**src/rtl/avg_channel_scheduler.sv**
```systemverilog
// Round-robin scheduler sharing one N-window running-average engine among NUM_CH sample streams.
// One sample per IDLE->CALC->HOLD pass; result valid one cycle after CALC and held until out_ready_i.
module avg_channel_scheduler #(
  parameter int NUM_CH    = 4,
  parameter int N         = 4,
  parameter int DATAWIDTH = 32
) (
  input  logic                          clk,
  input  logic                          reset,
  input  logic [NUM_CH-1:0]             req_valid_i,
  input  logic [NUM_CH*DATAWIDTH-1:0]   req_data_i,
  output logic [NUM_CH-1:0]             req_ready_o,
  output logic                          out_valid_o,
  input  logic                          out_ready_i,
  output logic [$clog2(NUM_CH)-1:0]     out_ch_o,
  output logic [DATAWIDTH-1:0]          out_avg_o
);

  localparam int CW = $clog2(NUM_CH);
  localparam int M  = $clog2(N);

  typedef enum logic [1:0] {IDLE = 2'd0, CALC = 2'd1, HOLD = 2'd2} state_t;

  state_t               r_state;
  state_t               w_next;
  logic [CW-1:0]        r_rr_ptr;
  logic [CW-1:0]        r_ch_q;
  logic [CW-1:0]        w_gnt;
  logic                 w_any;
  logic [DATAWIDTH-1:0] r_data_q;
  logic [DATAWIDTH-1:0] w_sum_new;
  logic [DATAWIDTH-1:0] r_hist [NUM_CH][N];
  logic [DATAWIDTH-1:0] r_sum  [NUM_CH];

  // Scan offsets from the far end down so the channel closest to r_rr_ptr wins.
  always_comb begin
    w_any = 1'b0;
    w_gnt = '0;
    for (int k = NUM_CH - 1; k >= 0; k--) begin
      if (req_valid_i[(int'(r_rr_ptr) + k) % NUM_CH]) begin
        w_any = 1'b1;
        w_gnt = CW'((int'(r_rr_ptr) + k) % NUM_CH);
      end
    end
  end

  assign w_sum_new = r_sum[r_ch_q] - r_hist[r_ch_q][N-1] + r_data_q;

  always_ff @(posedge clk or posedge reset) begin
    if (reset) r_state <= IDLE;
    else       r_state <= w_next;
  end

  always_comb begin
    w_next = r_state;
    case (r_state)
      IDLE:    if (w_any) w_next = CALC;
      CALC:    w_next = HOLD;
      HOLD:    if (out_ready_i) w_next = IDLE;
      default: w_next = IDLE;
    endcase
  end

  always_comb begin
    req_ready_o = '0;
    if (r_state == IDLE && w_any && !reset) req_ready_o[w_gnt] = 1'b1;
  end

  always_ff @(posedge clk or posedge reset) begin
    if (reset) begin
      r_rr_ptr    <= '0;
      r_ch_q      <= '0;
      r_data_q    <= '0;
      out_valid_o <= 1'b0;
      out_ch_o    <= '0;
      out_avg_o   <= '0;
      for (int c = 0; c < NUM_CH; c++) begin
        r_sum[c] <= '0;
        for (int i = 0; i < N; i++) r_hist[c][i] <= '0;
      end
    end else begin
      case (r_state)
        IDLE: begin
          if (w_any) begin
            r_ch_q   <= w_gnt;
            r_data_q <= req_data_i[int'(w_gnt)*DATAWIDTH +: DATAWIDTH];
          end
        end
        CALC: begin
          for (int i = N - 1; i > 0; i--) r_hist[r_ch_q][i] <= r_hist[r_ch_q][i-1];
          r_hist[r_ch_q][0] <= r_data_q;
          r_sum[r_ch_q]     <= w_sum_new;
          out_avg_o         <= w_sum_new >> M;
          out_ch_o          <= r_ch_q;
          out_valid_o       <= 1'b1;
        end
        HOLD: begin
          if (out_ready_i) begin
            out_valid_o <= 1'b0;
            r_rr_ptr    <= (int'(r_ch_q) == NUM_CH - 1) ? '0 : r_ch_q + 1'b1;
          end
        end
        default: ;
      endcase
    end
  end

endmodule

```
**config.mk**
```make
export PLATFORM = ihp-sg13g2
export DESIGN_NAME = avg_channel_scheduler
export DESIGN_NICKNAME = d
export VERILOG_FILES = /design/src/rtl/avg_channel_scheduler.sv
export SDC_FILE = /design/constraint.sdc
export NUM_CORES = 2
export LEC_CHECK = 0
export ABC_AREA = 1
export BUFFER_PORTS_ARGS = -buffer_cell sg13g2_buf_2
export CELL_PAD_IN_SITES_DETAIL_PLACEMENT = 1
export CELL_PAD_IN_SITES_GLOBAL_PLACEMENT = 2
export CORE_UTILIZATION = 43
export DETAILED_ROUTE_END_ITERATION = 12
export GPL_ROUTABILITY_DRIVEN = 0
export GPL_TIMING_DRIVEN = 1
export PLACE_DENSITY = 0.94
export SYNTH_ARGS = -nofsm -noshare
export SYNTH_HDL_FRONTEND = slang
export SYNTH_SLANG_ARGS = --single-unit
```
**constraint.sdc**
```tcl
create_clock -name clk -period 17.54 [get_ports clk]
set_clock_uncertainty 0.05 [all_clocks]
set_input_delay 3.508 -clock clk [delete_from_list [all_inputs] [get_ports clk]]
set_output_delay 3.508 -clock clk [all_outputs]
set_load 0.05 [all_outputs]
```
* Yosys cells after proc, flatten, opt, wreduce, memory -nomap -nowiden *
Cells that the tools add are included.

operators by class
  add/subtract/negate cells = 6
  $mul = 0
  div/mod/pow operators = 0
  magnitude comparators = 8
  equal/unequal tests = 5
  shifts and indexed selects = 1
  mux-type cells = 49
  bitwise gates (word level) = 4
  reduce and logical (&&, ||, !) cells = 14

operator list
  kind                 count
  $bwmux 512           4
  $demux 128 s2        4
  $mux 128             3
  $bmux 128 s2         1
  $bwmux 128           1
  $mux 32              4
  $shiftx 128x8->32    1
  $mux 96              1
  $bmux 32 s2          1
  $demux 32 s2         1
  $mux 64              1
  $add 32x32->32       1
  $sub 32x32->32       1
  $mux 2               7
  $mux 1               13
  $lt 3x4->1 const B   3
  $bmux 1 s2           4
  $reduce_and 2->1     4
  $lt 2x3->1 const B   2
  $pmux 2 s3           1
  $reduce_or 2->1      3
  $add 2x1->2 const B  2
  $add 2x2->2 const B  2
  $eq 2x1->1 const B   2
  14 further kinds     20

word-level totals
  register bits = 711
  bits in latches = 0
  bits in writable memories = 0
  bits in read-only memories = 0
  bits of input ports = 135
  output and inout bits = 39
  word-level logic and storage cells = 114
  memories kept = 0

* Logic depth before layout (Yosys ltp) *
  depth in word-level cells = 15
  depth in mapped cells = 45
  gate-level depth less buffers = 43

* Least setup slack after synthesis *
OpenSTA, ideal clock, no wires.

  kind = input port to output port
  start point = input req_valid_i[2]
  end point = output req_ready_o[1]
  data arrival time = 4.960 ns
  required time = 13.982 ns
  setup slack = 9.022 ns
  cell stages on the path = 13
  buffers on the path = 3
  cell sequence = inv_1 -> o21ai_1 -> nand2_1 -> nand2_1 -> nand3_1 -> nand2_1 -> nand2_1 -> o21ai_1 -> buf_1 -> nand2_1 -> buf_1 -> buf_1 -> nor3_1

between the ends
  cells in the longest elaborated chain, start to end = 12
  elaborated cells on any way between the ends = 27
  classes of those cells = order compare (2); mux (22); reduce/logical (3)

RTL lines
  element                                                                RTL line  text
  start, declared                                                        10        input logic [NUM_CH-1:0] req_valid_i,
  $bmux 1 s2                                                             40        if (req_valid_i[(int'(r_rr_ptr) + k) % NUM_CH]) begin
  $mux 1 (implied by the code) (2 in series)                             40
  $mux 2 (4 in series)                                                   40
  $lt 2x3->1 (implied by the code) / $ge 2x1->1 (equally long branches)  66        if (r_state == IDLE && w_any && !reset) req_ready_o[w_gnt] = 1'b1;
  $logic_and 1x1->1 (implied by the code)                                66
  $mux 1 (implied by the code)                                           66
  $demux 1 s2                                                            66
  $mux 4 (*)                                                             66
  end, declared                                                          12        output logic [NUM_CH-1:0] req_ready_o,

Every way passes the cells marked *; elsewhere a longest branch is shown, timed or not. The select of a mux whose other input is x is not followed.

* Worst setup path in the final report *
Same ends and word-level chain as after synthesis.

==> flow_summary.ini <==
[sta]
hold_viol = 0
setup_violations = 0
worst_slack_ns = 8.942
slew_violations = 0
max_freq_mhz = 116.3
post-route-min-period_ns = 8.598
rsz0062_at_grt = false
relSlewSlack = 0.7448
drv_fanout = 1
period_share = 0.4902
worstMarginPinSlew_ns = 0.6398
tns_ns = 0

[flow_run]
max_cap_viol_count = 0

[drt]
via_count = 25270
firstDrtPassIters = 5
drt-initial-drc-count = 1330
drtAntennaViolNets = 0
wl_per_cell_um = 36.81
route.detailed.drc = 0
viasPerCell = 7.005
wl_mm = 132.8

[clock_tree]
cts_tree = built
cts_buffer_depth = 3
clock_sinks = 711
clockRootBuffer = buf_16
clkSlewWorstSetupHoldPaths_ns = 0.02
ctsResizeCount = 0
cts_setup_buffers = 0
ctsHoldBuffers = 0
clock_latency_ns = 0.36
cts-htree-levels = 4
numCtsBuffers = 106

[setup_path]
critical_path.max_fanout = 7
worstPathArrival_ns = 5.04
worstPathRequired_ns = 13.98
criticalPathCategory = in -> out
worst_setup_path_end_kind = output port
startpoint_type = primary input

[place]
hpwl_mm = 98.73
placed_cells = 3493
placed_area_mm2 = 0.06272
pre_cts_slack_ns = 8.959
port_buffers = 171

[floorplanning]
die_area_mm2 = 0.1683
nWellTaps = 0
initial_core_util = 0.4361
dieWidth_um = 410.3
io_pins = 174
fp-row-count = 98
die_h_um = 410.3
coreArea_mm2 = 0.1389

[logic_synthesis]
syn_area_per_cell_um2 = 19.15
synth_top_area_cell = dfrbpq_1
ys_ff_latch = 711
syn_area_mm2 = 0.06056
synth_top_area_frac = 0.5753
synth-seq-area-share = 0.5753
synthDistinctLibCells = 39
syn_inst = 3162
synthFlopType = dfrbpq_1
yosys-top-cells-area = dfrbpq_1 58%, mux2_1 11%, a22oi_1 7.0%
ys_warn_count = 1

[global_routing]
grt_overflow = 0
antenna_found_initial = 0
grt_pass1_wl_mm = 202.5
grt_util_all_layers = 0.1007
grt_max_degree = 17
grt_pass1_vias = 26830

[cells_and_area]
syn_to_final_growth_pct = 12.03
layout.nets = 3736
drive_gt1_frac = 0.09731
diodes = 0
stdcell_area_mm2 = 0.06785
stdcell_count = 3607
num-fill-cells = 8734

[status]
failed_checks = fanout limit
status = complete, but fails checks

[min_path]
hold_path.class = reg -> reg
cells by family after synthesis:
group	count (synthesis)	synth area share
muxes	376	0.1127
DFF	711	0.5753
and+or+nand+nor	794	0.1070
buffers and inverters	443	0.05679
AOI/OAI and AO/OA	759	0.1295
other	1	0.0001199
xor gates and xnor gates	78	0.01870
registers in the layout, indices dropped and copies added, names as in the netlist:
| name | count |
|---|---|
| out_ch_o | 2 |
| r_hist | 512 |
| r_state | 2 |
| r_sum | 128 |
| r_data_q | 32 |
| r_rr_ptr | 2 |
| out_avg_o | 30 |
| r_ch_q | 2 |
| out_valid_o | 1 |
critical path: stages:
cell and delay [ns]:
buf_2 0.06, inv_1 0.04, o21ai_1 0.11, nand2_1 0.07, inv_1 0.04, a21oi_1 0.10
nand2_1 0.09, o21ai_1 0.50, nand2_1 0.18, nor3_1 0.14, buf_2 0.19
synthesized netlist by cell type (6+ instances only):
cell / number
dfrbpq_1: 711
a22oi_1: 388
mux2_1: 376
nand2_1: 286
a21oi_1: 236
inv_1: 207
nor2_1: 200
buf_1: 195
o21ai_1: 77
nor2b_1: 74
nand3_1: 71
and2_1: 59
xnor2_1: 56
nand2_2: 39
nand2b_1: 31
a21o_1: 29
a221oi_1: 26
xor2_1: 22
buf_2: 10
buf_16: 9
nor2_2: 9
buf_8: 8
nand2b_2: 6
final cells by class:
class	count	area, um2	share of cell area
Clock buffer	113	5126	0.07555
Clock inverter	1	5.443	0.00008023
Inverter	212	1205	0.01776
Multi-Input combinational cell	2007	22280	0.3284
Sequential cell	711	34830	0.5134
Tie cell	2	14.52	0.0002139
Timing Repair Buffer	561	4382	0.06458
metal layers:
metal / vias up / wire length (um) / GRT usage / share of wire
Metal4: 8 / 3243 / 0.002604 / 0.024
Metal5: - / 31 / 0 / 0.00023
Metal1: 12440 / - / - / -
Metal2: 12400 / 70150 / 0.2464 / 0.53
Metal3: 416 / 59360 / 0.1615 / 0.45
placed cells by master, fill, tap and decap left out, drive strengths merged, types with 22 or more instances in the layout:
cell type / instances
xor2: 22
nand3: 71
xnor2: 56
buf: 674
nor2: 209
nand2b: 37
nor2b: 78
nand2: 325
o21ai: 77
dfrbpq: 711
inv: 213
and2: 59
a22oi: 388
mux2: 376
a221oi: 26
a21o: 29
a21oi: 239
worst paths after layout:
path,from,endpoint,slack (ns),depth (start not counted)
worst min register to register,r_sum[114],r_sum[114],0.23,2
max in group asynchronous,reset,r_hist[330],12.37,8
worst max-delay path,req_valid_i[2],req_ready_o[1],8.94,11
worst max register to register,r_ch_q[0],r_sum[27],12.73,34
worst min-delay path,r_sum[114],r_sum[114],0.23,2
min in group asynchronous,reset,out_ch_o[1],3.45,2
metrics by stage:
stage	util	hold WS, ns
2_1_floorplan	-	0.2161
3_3_place_gp	0.4516	0.2275
3_5_place_dp	0.4516	0.2301
4_1_cts	0.4886	0.2372
5_1_grt	0.4886	0.2488
6_report	0.4886	0.2347
Power is not shown: default switching activity piles up to over one toggle a cycle in this logic, so the estimate is an artifact.
